[src/rtl/tl_ul_channel_buffer.sv]
// Registered TileLink-UL A/D channel buffer with outstanding-request tracking and idle reporting.
// Optional same-cycle bypass of an empty FIFO when TL_BUF_FLOW_EN is defined.

module tl_ul_fifo #(
  parameter int DEPTH = 2,
  parameter int W     = 8
) (
  input  logic                       clock,
  input  logic                       reset,
  input  logic                       in_valid,
  output logic                       in_ready,
  input  logic [W-1:0]               in_bits,
  input  logic                       allow,
  output logic                       out_valid,
  input  logic                       out_ready,
  output logic [W-1:0]               out_bits,
  output logic [$clog2(DEPTH):0]     count
);

  localparam int PW = $clog2(DEPTH);
  localparam int CW = PW + 1;

  logic [W-1:0]  storage [DEPTH];
  logic [PW-1:0] wr_ptr;
  logic [PW-1:0] rd_ptr;
  logic          empty;
  logic          full;
  logic          in_fire;
  logic          push;
  logic          pop;

  assign empty    = (count == '0);
  assign full     = (count == CW'(DEPTH));
  // allow is derived from registered state only, so in_ready never depends on out_ready.
  assign in_ready = !full && allow;
  assign in_fire  = in_valid && in_ready;
  assign pop      = !empty && out_ready;

`ifdef TL_BUF_FLOW_EN
  logic bypass;
  // Gating with in_ready keeps a beat the input refuses from also appearing at the output.
  assign bypass    = empty && in_fire;
  assign out_valid = !empty || bypass;
  assign out_bits  = bypass ? in_bits : storage[rd_ptr];
  assign push      = in_fire && !(bypass && out_ready);
`else
  assign out_valid = !empty;
  assign out_bits  = storage[rd_ptr];
  assign push      = in_fire;
`endif

  always_ff @(posedge clock or negedge reset) begin
    if (!reset) begin
      wr_ptr <= '0;
      rd_ptr <= '0;
      count  <= '0;
      for (int i = 0; i < DEPTH; i++) storage[i] <= '0;
    end else begin
      if (push) begin
        storage[wr_ptr] <= in_bits;
        wr_ptr          <= wr_ptr + PW'(1);
      end
      if (pop) rd_ptr <= rd_ptr + PW'(1);
      case ({push, pop})
        2'b10:   count <= count + CW'(1);
        2'b01:   count <= count - CW'(1);
        default: count <= count;
      endcase
    end
  end

endmodule

module tl_ul_channel_buffer #(
  parameter int A_DEPTH      = 2,
  parameter int D_DEPTH      = 2,
  parameter int SIZE_W       = 2,
  parameter int SRC_W        = 1,
  parameter int MAX_INFLIGHT = 4
) (
  input  logic                              clock,
  input  logic                              reset,
  input  logic                              in_a_valid,
  output logic                              in_a_ready,
  input  logic [75+SIZE_W+SRC_W-1:0]        in_a_bits,
  output logic                              out_a_valid,
  input  logic                              out_a_ready,
  output logic [75+SIZE_W+SRC_W-1:0]        out_a_bits,
  input  logic                              in_d_valid,
  output logic                              in_d_ready,
  input  logic [39+SIZE_W+SRC_W-1:0]        in_d_bits,
  output logic                              out_d_valid,
  input  logic                              out_d_ready,
  output logic [39+SIZE_W+SRC_W-1:0]        out_d_bits,
  output logic [$clog2(MAX_INFLIGHT+1)-1:0] inflight,
  output logic                              idle
);

  localparam int AW = 75 + SIZE_W + SRC_W;
  localparam int DW = 39 + SIZE_W + SRC_W;
  localparam int IW = $clog2(MAX_INFLIGHT + 1);

  logic [$clog2(A_DEPTH):0] a_count;
  logic [$clog2(D_DEPTH):0] d_count;
  logic                     a_allow;
  logic                     a_out_fire;
  logic                     d_out_fire;

  // Requests still queued count against the limit so a full pipe cannot overshoot it.
  assign a_allow    = (32'(inflight) + 32'(a_count)) < 32'(MAX_INFLIGHT);
  assign a_out_fire = out_a_valid && out_a_ready;
  assign d_out_fire = out_d_valid && out_d_ready;
  assign idle       = (inflight == '0) && (a_count == '0) && (d_count == '0);

  tl_ul_fifo #(.DEPTH(A_DEPTH), .W(AW)) u_a_fifo (
    .clock     (clock),
    .reset     (reset),
    .in_valid  (in_a_valid),
    .in_ready  (in_a_ready),
    .in_bits   (in_a_bits),
    .allow     (a_allow),
    .out_valid (out_a_valid),
    .out_ready (out_a_ready),
    .out_bits  (out_a_bits),
    .count     (a_count)
  );

  tl_ul_fifo #(.DEPTH(D_DEPTH), .W(DW)) u_d_fifo (
    .clock     (clock),
    .reset     (reset),
    .in_valid  (in_d_valid),
    .in_ready  (in_d_ready),
    .in_bits   (in_d_bits),
    .allow     (1'b1),
    .out_valid (out_d_valid),
    .out_ready (out_d_ready),
    .out_bits  (out_d_bits),
    .count     (d_count)
  );

  // A response with nothing outstanding is still forwarded; the counter just holds at zero.
  always_ff @(posedge clock or negedge reset) begin
    if (!reset) begin
      inflight <= '0;
    end else if (a_out_fire && !d_out_fire) begin
      inflight <= inflight + IW'(1);
    end else if (d_out_fire && !a_out_fire && (inflight != '0)) begin
      inflight <= inflight - IW'(1);
    end
  end

endmodule

[config.mk]
export PLATFORM = asap7
export DESIGN_NAME = tl_ul_channel_buffer
export DESIGN_NICKNAME = d
export VERILOG_FILES = /design/src/rtl/tl_ul_channel_buffer.sv
export SDC_FILE = /design/constraint.sdc
export NUM_CORES = 1
export LEC_CHECK = 0
export BUFFER_PORTS_ARGS = -buffer_cell BUFx2_ASAP7_75t_R
export CAP_MARGIN = 30
export CORE_MARGIN = 1
export CORE_UTILIZATION = 40
export CORNER = BC
export DETAILED_ROUTE_END_ITERATION = 10
export SLEW_MARGIN = 40
export SYNTH_ARGS = -nofsm -noshare
export SYNTH_HDL_FRONTEND = slang
export SYNTH_SLANG_ARGS = --single-unit
[constraint.sdc]
# times in ps, capacitances in fF
create_clock -name clock -period 220 [get_ports clock]
set_clock_uncertainty 10 [all_clocks]
set_input_delay 44 -clock clock [delete_from_list [all_inputs] [get_ports clock]]
set_output_delay 44 -clock clock [all_outputs]
set_load 2 [all_outputs]
==> results of run 1 <==
area by class of cell:
| type | count | share of cell area [%] |
|---|---|---|
| clock buffer | 20 | 2.000 |
| clock inverter | 2 | 0.09246 |
| inverter | 210 | 3.699 |
| multi-input combinational | 775 | 29.45 |
| sequential | 251 | 37.71 |
| tap | 158 | 1.826 |
| tie | 251 | 4.352 |
| timing repair buffer | 574 | 20.87 |
cells by family (layout without fill, tap and decap cells):
group	count (synthesis)	count (layout)	share of synthesized area, %
xor gates and xnor gates	5	5	0.4369
DFF	251	251	51.83
other	1	251	0.02383
and+or+nand+nor	385	386	18.42
AOI/OAI and AO/OA	384	384	20.18
buffers and inverters	308	806	9.102
synth_stat cells:
cell / n / area share, %
BUFx3: 8 / 0.38
NAND2x1: 124 / 5.9
NAND2x2: 1 / 0.079
BUFx2: 86 / 3.4
AO21x1: 171 / 8.1
AOI211x1: 1 / 0.095
OA211x2: 2 / 0.13
OR3x1: 79 / 3.8
INVx1: 208 / 5.0
AOI21x1: 4 / 0.25
AND3x1: 85 / 4.1
TIEHIx1: 1 / 0.024
BUFx4f: 2 / 0.13
NOR2x1: 87 / 4.1
BUFx6f: 2 / 0.16
AOI221x1: 1 / 0.11
AND2x2: 7 / 0.33
OAI21x1: 2 / 0.13
DFFASRHQNx1: 251 / 52
AO32x1: 1 / 0.064
AO221x1: 1 / 0.079
XNOR2x2: 5 / 0.44
OA21x2: 201 / 11
OR4x1: 1 / 0.056
NOR2x2: 1 / 0.079
INVx2: 2 / 0.064
power groups by stage:
stage / sequential (µW) / clock (µW) / combinational, µW
finish: 3560 / 1250 / 7340
global route: 3600 / 1310 / 7660
CTS: 3550 / 1270 / 6840
detailed placement: 3560 / 0 / 6100
global placement: 3550 / 0 / 6080
floorplan: 3500 / 0 / 4660
layer usage:
metal  part of all wire, %  global-route usage, %  vias up
M1                       -                      -     5493
M2                      39                  23.18     8178
M3                      48                  19.16      899
M4                      11                  2.943      139
M5                     3.1                  2.131        0
M6                       0                      0        0
M7                       0                      0        -
worst min path at each step:
stage                                                start                                 to  cells past startpoint
after floorplan                                      reset            inflight[0]$_DFFE_PN0P_                      0
after global placement         u_d_fifo.wr_ptr$_DFFE_PN0P_        u_d_fifo.wr_ptr$_DFFE_PN0P_                      3
after detailed placement  u_a_fifo.storage[26]$_DFFE_PN0P_   u_a_fifo.storage[26]$_DFFE_PN0P_                      2
after CTS                                    in_a_bits[59]  u_a_fifo.storage[137]$_DFFE_PN0P_                      4
after global routing                         in_a_bits[26]  u_a_fifo.storage[104]$_DFFE_PN0P_                      4
final                                                reset  u_a_fifo.storage[103]$_DFFE_PN0P_                      3
worst reg2reg max path: stages, from the launching register on:
cell and delay (ps):
DFFASRHQNx1 47, BUFx3 18, OA21x2 13, AND3x1 15, AO21x2 30, BUFx6f 20, NAND2x2 17, BUFx3 20
BUFx12f 13, AO21x1 16
flip-flops by register name, indices dropped and copies added, names as in the netlist:
register          cells
u_a_fifo.rd_ptr       1
u_a_fifo.wr_ptr       1
u_d_fifo.wr_ptr       1
u_d_fifo.storage     84
inflight              3
u_a_fifo.storage    156
u_d_fifo.count        2
u_d_fifo.rd_ptr       1
u_a_fifo.count        2
what timing repair did:
item | in CTS | in global routing
pin swaps | 33 | 54
setup buffers | 25 | 19
gates resized for setup | 150 | 77
setup endpoints to repair | 127 | 273
endpoints found under the hold margin | 259 | 7
hold buffers | 192 | 7
gates cloned | 10 | 15
stage by stage:
stage | hold WS [ps] | power [µW] | area, µm² | instances | TNS, ps
after CTS | 0.005065 | 11650 | 245.3 | 2203 | -5015
after detailed placement | 38.61 | 9663 | 217.3 | 1955 | 0
after floorplan | 17.10 | 8164 | 194.5 | 1584 | 0
after global routing | -0.2408 | 12570 | 252.3 | 2241 | -7277
after global placement | 38.39 | 9630 | 217.3 | 1955 | 0
final | 1.780 | 12140 | 252.3 | 2241 | -5432
==> results.json, run 1 <==
{
  "wl_m3_um": 2218,
  "register_area_um2": 95.15,
  "antennaDiodeCount": 0,
  "ir_drop_uv": 19340,
  "die_area_um2": 548.6,
  "pwr-share-comb_pct": 60.5,
  "cts_tree": "built",
  "power.share.clock_pct": 10.3,
  "hold_viol": 0,
  "timing.rr.end": "u_a_fifo.storage[97]$_DFFE_PN0P_",
  "drv_slew": 0,
  "top_level_port_count": 254,
  "htreeDepth": 1,
  "chipWidth_um": 23.42,
  "layout_utilization_pct": 55.31,
  "syn_to_final_growth_pct": 37.44,
  "io_buffer_count": 253,
  "synth_cells": 1334,
  "timing.hold.worst.class": "input pin to asynchronous set/reset pin",
  "criticalPathCategory": "flop to output port",
  "globalRouteTotalUtil_pct": 9.649,
  "multi_input_area_um2": 74.30,
  "floorplan.initialDensity_pct": 40.24,
  "min_period_over_period_pct": 120.0,
  "syn-cell-area_um2": 183.6,
  "post_synth_num_cell_types": 26,
  "drt_first_iter_violations": 279,
  "power_per_cell_area_nw_per_um2": 48130,
  "rr_worst_depth": 9,
  "worst-endpoint-required_ps": 166,
  "net_sw_share_pct": 37.25,
  "critical_path_arrival_ps": 210,
  "cts_buffers": 15,
  "r2r_setup_slk_ps": -16,
  "dp_hpwl_um": 2952,
  "mean_post_synth_cell_area_um2": 0.1376,
  "first_pass_grt_wire_length_um": 7021,
  "cpLargestDelayFamily": "buffers and inverters",
  "seqPwrFrac_pct": 29.3,
  "critPathMaxFanout": 22,
  "finalWorstSetupSlack_ps": -43.95,
  "rr_startpoint": "u_a_fifo.count[1]$_DFFE_PN0P_",
  "layout_common_cells": "BUFx2, DFFASRHQNx1, TIEHIx1",
  "tightest_slew_ps": 132.2,
  "setup.worst_path.start_class": "flop",
  "crit_path_cell_trace": "BUFx6f, BUFx12f, NAND2x1, OA21x2, BUFx2",
  "vias_per_cell": 6.564,
  "pre_cts_ws_ps": 8.626,
  "cts.clk_slew.worst_paths_ps": 14,
  "crit_buf_inv": 3,
  "critical_path_depth_in_cells": 5,
  "failed_checks": "negative setup slack",
  "rsz0062_at_grt": "true",
  "slew-limit-headroom_pct": 58.67,
  "rows": 79,
  "drc": 0,
  "largest_net_degree_at_the_start_of_global_routing": 111,
  "drt_first_pass_iters": 4,
  "critical_path.slowest_cell": "DFFASRHQNx1",
  "fillCellCount": 2384,
  "core-area_um2": 456.1,
  "postSynthRegisterBits": 251,
  "min_period_ps": 263.9,
  "layout.cells.most_common": "BUFx2",
  "wirelength_m2_um": 1798,
  "totalWireLength_um": 4660,
  "cts_root_buf": "BUFx8",
  "report.final.setup_viol": 238,
  "routability_congestion": 0.5381,
  "synth.yosys.warnings": 1,
  "clock_latency_ps": 65,
  "net_switching_uw": 4524,
  "routedWlPerCell_um": 2.079,
  "standby_leakage_power_uw": 0.1303,
  "globalRouteOverflowTotal": 0,
  "clock_sinks": 251,
  "worst_setup_path_end": "out_a_bits[12]",
  "synth_seq_area_share_pct": 51.83,
  "crit_path_end_kind": "output port",
  "crit_path_max_incr_delay_ps": 49,
  "die-height_um": 23.42,
  "wl_m4_um": 499,
  "num_vias": 14709,
  "maxCapViolCount": 0,
  "internal_power_uw": 7620,
  "outcome": "finished, violations left",
  "timing.fmax_mhz": 3789,
  "clock_path_buffers": 3,
  "ant_nets": 0,
  "critPathLaunch": "u_a_fifo.rd_ptr$_DFFE_PN0P_",
  "proportion_of_layout_cells_with_a_drive_suffix_above_1_pct": 41.43,
  "number_of_global_route_vias_before_repair": 13252,
  "num-nets-final": 2204
}
(Power assumes the default switching activity.)
==> inputs of run 2 (changes only) <==
--- a/config.mk
+++ b/config.mk
@@ -14,4 +14,6 @@
 export SLEW_MARGIN = 40
 export SYNTH_ARGS = -nofsm -noshare
 export SYNTH_HDL_FRONTEND = slang
+export SYNTH_HIERARCHICAL = 1
+export SYNTH_MINIMUM_KEEP_SIZE = 0
 export SYNTH_SLANG_ARGS = --single-unit
==> run 2 against run 1 <==
The flow still finishes with violations (negative setup slack). Power grew 5.9%. Non-clock buffer count is 78 higher. Synthesized cell count is 6.6% lower. Routed wire length fell by 4.4%. Global-route usage is essentially flat. First-iteration DRC count unchanged. Core utilization grew 4.5 points. Combinational power up 4.2%. Sequential share of layout area down 2.9 points. Register-to-register slack got worse by 20 ps.
==> results.json, run 2 <==
{
  "core-area_um2": 457.3,
  "fillCellCount": 2314,
  "post_synth_num_cell_types": 32,
  "regMostFlops": "u_a_fifo/storage",
  "syn-cell-area_um2": 184.8,
  "clock_latency_ps": 64,
  "clock_path_buffers": 3,
  "number_of_flip_flops_under_the_largest_register_name": 156,
  "top_level_port_count": 254,
  "wl_m3_um": 2225,
  "routedWlPerCell_um": 1.977,
  "critical_path_arrival_ps": 208,
  "synth_most_common_cell": "DFFASRHQNx1",
  "num_vias": 14044,
  "totalWireLength_um": 4454,
  "power_per_cell_area_nw_per_um2": 47000,
  "mean_post_synth_cell_area_um2": 0.1483,
  "synth_cells": 1246,
  "routability_congestion": 0.5424,
  "r2r_setup_slk_ps": -36,
  "worst-endpoint-required_ps": 166,
  "ir_drop_uv": 21230,
  "vias_per_cell": 6.233,
  "timing.fmax_mhz": 3822,
  "drc": 0,
  "globalRouteTotalUtil_pct": 9.616,
  "hold_viol": 0,
  "layout_common_cells": "BUFx2, TIEHIx1, DFFASRHQNx1",
  "critPathLaunch": "u_d_fifo/rd_ptr$_DFFE_PN0P_",
  "crit_path_cell_trace": "BUFx6f, BUFx12f, BUFx12f, NAND2x2, OA21x2, BUFx3",
  "criticalPathCategory": "flop to output port",
  "synth.yosys.warnings": 34,
  "num-nets-final": 2213,
  "htreeDepth": 1,
  "dp_hpwl_um": 2975,
  "outcome": "finished, violations left",
  "rsz0062_at_grt": "true",
  "postSynthRegisterBits": 251,
  "die-height_um": 23.49,
  "floorplan.initialDensity_pct": 40.41,
  "syn_to_final_growth_pct": 48.09,
  "die_area_um2": 552.0,
  "cts_root_buf": "BUFx8",
  "critical_path.slowest_cell": "DFFASRHQNx1",
  "cts_tree": "built",
  "rr_startpoint": "inflight[1]$_DFFE_PN0P_",
  "proportion_of_layout_cells_with_a_drive_suffix_above_1_pct": 59.38,
  "finalWorstSetupSlack_ps": -41.65,
  "synth_area_leaders": "DFFASRHQNx1, OA21x2, NAND2x1",
  "synth_commonest_cells": "DFFASRHQNx1, NAND2x1, OA21x2",
  "drt_first_pass_iters": 4,
  "synth_top_area_share_pct": 51.49,
  "timing.hold.worst.class": "input pin to asynchronous set/reset pin",
  "synth_seq_area_share_pct": 51.49,
  "wirelength_m2_um": 1730,
  "tightest_slew_ps": 98.03,
  "slew-limit-headroom_pct": 69.36,
  "layout_utilization_pct": 59.85,
  "place_area_um2": 225.0,
  "critical_path_depth_in_cells": 6,
  "antennaDiodeCount": 0,
  "wl_m4_um": 342,
  "crit_path_end_kind": "output port",
  "largest_registers": "u_a_fifo/storage: 156 flops, u_d_fifo/storage: 84 flops, inflight: 3 flops",
  "rows": 79,
  "layout.cells.most_common": "BUFx2",
  "cpLargestDelayFamily": "buffers and inverters",
  "failed_checks": "negative setup slack",
  "largest_net_degree_at_the_start_of_global_routing": 48,
  "final.setup.tns_ps": -8669,
  "post-route-cell-area_um2": 273.7,
  "drt_first_iter_violations": 279,
  "timing.critical_path.mode_cell": "BUFx12f",
  "critPathMaxFanout": 5,
  "asyncSetResetFlopFracSynth_pct": 100.0,
  "cts.clk_slew.worst_paths_ps": 18,
  "io_buffer_count": 253,
  "primary_flip_flop_cell_chosen_by_synthesis_mapping": "DFFASRHQNx1",
  "ant_nets": 0,
  "synth.largest_area_cell": "DFFASRHQNx1",
  "standby_leakage_power_uw": 0.1586,
  "min_period_over_period_pct": 118.9,
  "report.final.setup_viol": 278,
  "crit_buf_inv": 4,
  "crit_path_max_incr_delay_ps": 48,
  "chipWidth_um": 23.49,
  "cts_buffers": 15,
  "drv_slew": 0,
  "setup.worst_path.start_class": "flop",
  "clock_sinks": 251,
  "pre_cts_ws_ps": -7.093,
  "power.total_uw": 12860,
  "number_of_global_route_vias_before_repair": 13471,
  "globalRouteOverflowTotal": 0,
  "min_period_ps": 261.7,
  "rr_worst_depth": 11,
  "maxCapViolCount": 0,
  "first_pass_grt_wire_length_um": 7066
}
[run 2: cell types whose count changed after synthesis, moves of 48 or more]
| cell | change |
|---|---|
| AND3x1 | -77 |
| INVx1 | -85 |
| OR3x1 | -79 |
| NAND2x1 | +124 |
| AO21x2 | +88 |
| BUFx2 | -48 |
| AO21x1 | -133 |
[run 2: where the power goes]
part	switching, µW	internal [µW]	leakage [µW]
Clock	598	672	0.00528
Sequential	951	2990	0.0299
Combinational	3170	4480	0.123
Total	4720	8140	0.159
[run 2: final timing paths]
kind,endpoint
hold / removal,u_a_fifo/storage[45]$_DFFE_PN0P_
setup / recovery,out_d_bits[27]
min in group clock,u_d_fifo/storage[58]$_DFFE_PN0P_
setup reg to reg,u_a_fifo/storage[108]$_DFFE_PN0P_
hold reg to reg,u_d_fifo/storage[12]$_DFFE_PN0P_
max in group asynchronous,u_a_fifo/storage[98]$_DFFE_PN0P_
[run 2: metal layers]
layer,vias up,share of wire [%],GRT usage (%)
M2,7812,39,22.63
M5,0,3.5,2.031
M3,704,50,19.98
M1,5382,-,-
M4,146,7.7,2.356
M6,0,0,0
M7,-,0,0
[run 2: logic make-up (layout without fill, tap and decap cells)]
| family | Yosys count | in the layout | share of synthesized area [%] |
|---|---|---|---|
| compound gates | 384 | 384 | 21.33 |
| xor+xnor | 5 | 5 | 0.4339 |
| buf+inv | 211 | 807 | 8.032 |
| flops | 251 | 251 | 51.49 |
| other cells | 3 | 256 | 0.07101 |
| simple gates | 392 | 392 | 18.65 |
[run 2: worst reg2reg max path, delay by kind of cell, from the launching register on]
| kind | cells | stage delay (ps) |
|---|---|---|
| compound gates | 3 | 69 |
| buf+inv | 5 | 78 |
| flops | 1 | 52 |
| simple gates | 3 | 30 |
[run 2: metrics by stage]
| stage | hold slack (ps) | cells |
|---|---|---|
| floorplan | 17.10 | 1499 |
| global placement | 37.65 | 1924 |
| detailed placement | 37.82 | 1924 |
| CTS | 3.835 | 2250 |
| global route | 4.075 | 2253 |
| finish | 5.157 | 2253 |
[run 2: final cells by class]
cell class	count	area [µm²]	share of cell area (%)
tap	158	4.607	1.683
timing repair buffer	652	64.43	23.54
clock buffer	24	5.438	1.987
sequential	251	95.15	34.77
clock inverter	1	0.1021	0.03729
multi-input combinational	781	86.87	31.74
tie	256	11.20	4.091
inverter	130	5.890	2.152
[run 2: repair_timing]
item                                    4_1_cts  5_1_grt
endpoints found under the setup margin      245      288
pin swaps                                    39       27
endpoints found under the hold margin       272        0
resized for setup                           312      100
gates cloned                                 31        1
hold buffers                                246        0
setup buffers                                25        5
==> inputs of run 3 (changes only) <==
--- a/config.mk
+++ b/config.mk
@@ -11,6 +11,7 @@
 export CORE_UTILIZATION = 40
 export CORNER = BC
 export DETAILED_ROUTE_END_ITERATION = 10
+export SKIP_LAST_GASP = 1
 export SLEW_MARGIN = 40
 export SYNTH_ARGS = -nofsm -noshare
 export SYNTH_HDL_FRONTEND = slang
==> run 3 against run 2 <==
The flow still finishes with violations (negative setup slack). Worst setup slack improved by 0.19 ps. Register-to-register slack about the same. Global-route usage about the same. Critical path depth did not move. Via count increased by 0.12%. First-iteration DRC count increased by 1.8%. Power barely moved. Critical path type unchanged. Largest cell class unchanged. Highest routed layer unchanged.
==> results.json, run 3 (synthesized netlist as in run 2, its figures left out) <==
{
  "crit_buf_inv": 4,
  "outcome": "finished, violations left",
  "drt_first_iter_violations": 284,
  "antennaDiodeCount": 0,
  "syn_to_final_growth_pct": 48.09,
  "drc": 0,
  "timing.critical_path.mode_cell": "BUFx12f",
  "cts.clk_slew.worst_paths_ps": 15,
  "finalWorstSetupSlack_ps": -41.46,
  "die-height_um": 23.49,
  "top_level_port_count": 254,
  "layout_common_cells": "BUFx2, TIEHIx1, DFFASRHQNx1",
  "die_area_um2": 552.0,
  "maxCapViolCount": 0,
  "clock_sinks": 251,
  "tightest_slew_ps": 97.90,
  "io_buffer_count": 253,
  "layout.cells.most_common": "BUFx2",
  "post-route-cell-area_um2": 273.7,
  "report.final.setup_viol": 278,
  "routedWlPerCell_um": 1.977,
  "instances_no_fill": 2256,
  "clock_path_buffers": 3,
  "cpLargestDelayFamily": "buffers and inverters",
  "timing.hold.worst.class": "input pin to asynchronous set/reset pin",
  "gr-usage-m4_pct": 2.363,
  "dp_hpwl_um": 2975,
  "floorplan.initialDensity_pct": 40.41,
  "critical_path_arrival_ps": 207,
  "standby_leakage_power_uw": 0.1584,
  "globalRouteOverflowTotal": 0,
  "ant_nets": 0,
  "drv_slew": 0,
  "vias_per_cell": 6.233,
  "crit_path_end_kind": "output port",
  "m2_usage_pct": 22.62,
  "worst-endpoint-required_ps": 166,
  "ir_drop_uv": 21200,
  "rows": 79,
  "cts_root_buf": "BUFx8",
  "number_of_flip_flops_under_the_largest_register_name": 156,
  "timing.fmax_mhz": 3825,
  "largest_registers": "u_a_fifo/storage: 156 flops, u_d_fifo/storage: 84 flops, inflight: 3 flops",
  "num-nets-final": 2216,
  "crit_path_max_incr_delay_ps": 43,
  "htreeDepth": 1,
  "first_pass_grt_wire_length_um": 7071,
  "regMostFlops": "u_a_fifo/storage",
  "slew-limit-headroom_pct": 69.41,
  "routability_congestion": 0.5424,
  "place_area_um2": 225.0,
  "globalRouteTotalUtil_pct": 9.624,
  "drt_first_pass_iters": 4,
  "gr-max-usage-layer": "M2",
  "chipWidth_um": 23.49,
  "numPlacedInstances": 1924,
  "failed_checks": "negative setup slack",
  "critPathMaxFanout": 8,
  "cts_buffers": 15,
  "num_vias": 14061,
  "min_period_ps": 261.5,
  "setup.worst_path.start_class": "flop",
  "core-area_um2": 457.3,
  "cts_tree": "built",
  "number_of_global_route_vias_before_repair": 13485,
  "min_period_over_period_pct": 118.8,
  "critical_path.slowest_cell": "DFFASRHQNx1",
  "rsz0062_at_grt": "true",
  "power_per_cell_area_nw_per_um2": 46950,
  "layout_utilization_pct": 59.85,
  "clock_latency_ps": 64,
  "groute.layer.m3.usage_pct": 20.04,
  "criticalPathCategory": "flop to output port",
  "largest_net_degree_at_the_start_of_global_routing": 48,
  "proportion_of_layout_cells_with_a_drive_suffix_above_1_pct": 59.29,
  "crit_path_cell_trace": "BUFx6f, BUFx12f, BUFx12f, NAND2x1, OA21x2, BUFx3",
  "totalWireLength_um": 4460,
  "hold_viol": 0
}
==> run 3: routing by layer <==
layer  part of all wire, %  routed length [µm]  vias to the layer above
M6                       0                   0                        0
M4                     7.5                 335                      144
M1                       -                   -                     5388
M2                      39                1733                     7827
M5                     3.5                 154                        0
M7                       0                   0                        -
M3                      50                2237                      702
==> run 3: final timing paths <==
check,startpoint,to,slack [ps],depth (start not counted)
max in group asynchronous,reset,u_a_fifo/storage[120]$_DFFE_PN0P_,154,3
worst min-delay path,reset,u_a_fifo/storage[28]$_DFFE_PN0P_,5,3
worst min register to register,u_d_fifo/storage[12]$_DFFE_PN0P_,u_d_fifo/storage[12]$_DFFE_PN0P_,38,2
worst max-delay path,u_a_fifo/rd_ptr$_DFFE_PN0P_,out_a_bits[12],-41,6
min in group clock,in_d_bits[16],u_d_fifo/storage[58]$_DFFE_PN0P_,6,4
worst max register to register,inflight[1]$_DFFE_PN0P_,u_a_fifo/storage[108]$_DFFE_PN0P_,-36,11
==> run 3: stage by stage <==
stage	setup slack, ps	hold WS [ps]	TNS [ps]	power (µW)
4_1_cts	-41.58	3.835	-8353	12500
5_1_grt	-49.06	4.075	-10571	13270
3_3_place_gp	-5.571	37.65	-191.1	9702
2_1_floorplan	-19.04	17.10	-1893	8424
3_5_place_dp	-7.093	37.82	-303.3	9748
6_report	-41.46	5.492	-8635	12850
==> run 3: final cells by class <==
| type | instances | area (µm²) |
|---|---|---|
| tap | 158 | 4.607 |
| inverter | 130 | 5.890 |
| tie | 256 | 11.20 |
| clock buffer | 24 | 5.438 |
| multi-input combinational | 781 | 86.69 |
| timing repair buffer | 655 | 64.60 |
| fill | 2317 | 183.6 |
| clock inverter | 1 | 0.1021 |
| sequential | 251 | 95.15 |
==> run 3: power breakdown <==
part / internal (µW) / total [µW] / switching (µW)
registers: 2990 / 3930 / 947
logic: 4480 / 7640 / 3170
clock network: 672 / 1270 / 598
total: 8140 / 12800 / 4710
==> run 3: worst min-delay path, stage by stage <==
cell	delay [ps]
BUFx2	10
BUFx5	19
BUFx6f	23
==> run 3: repair_timing <==
item	CTS	global route
gates cloned	31	3
endpoints found under the hold margin	272	0
endpoints found under the setup margin	245	288
gates resized for setup	292	108
hold buffers	246	0
pin swaps	39	25
setup buffers	25	6
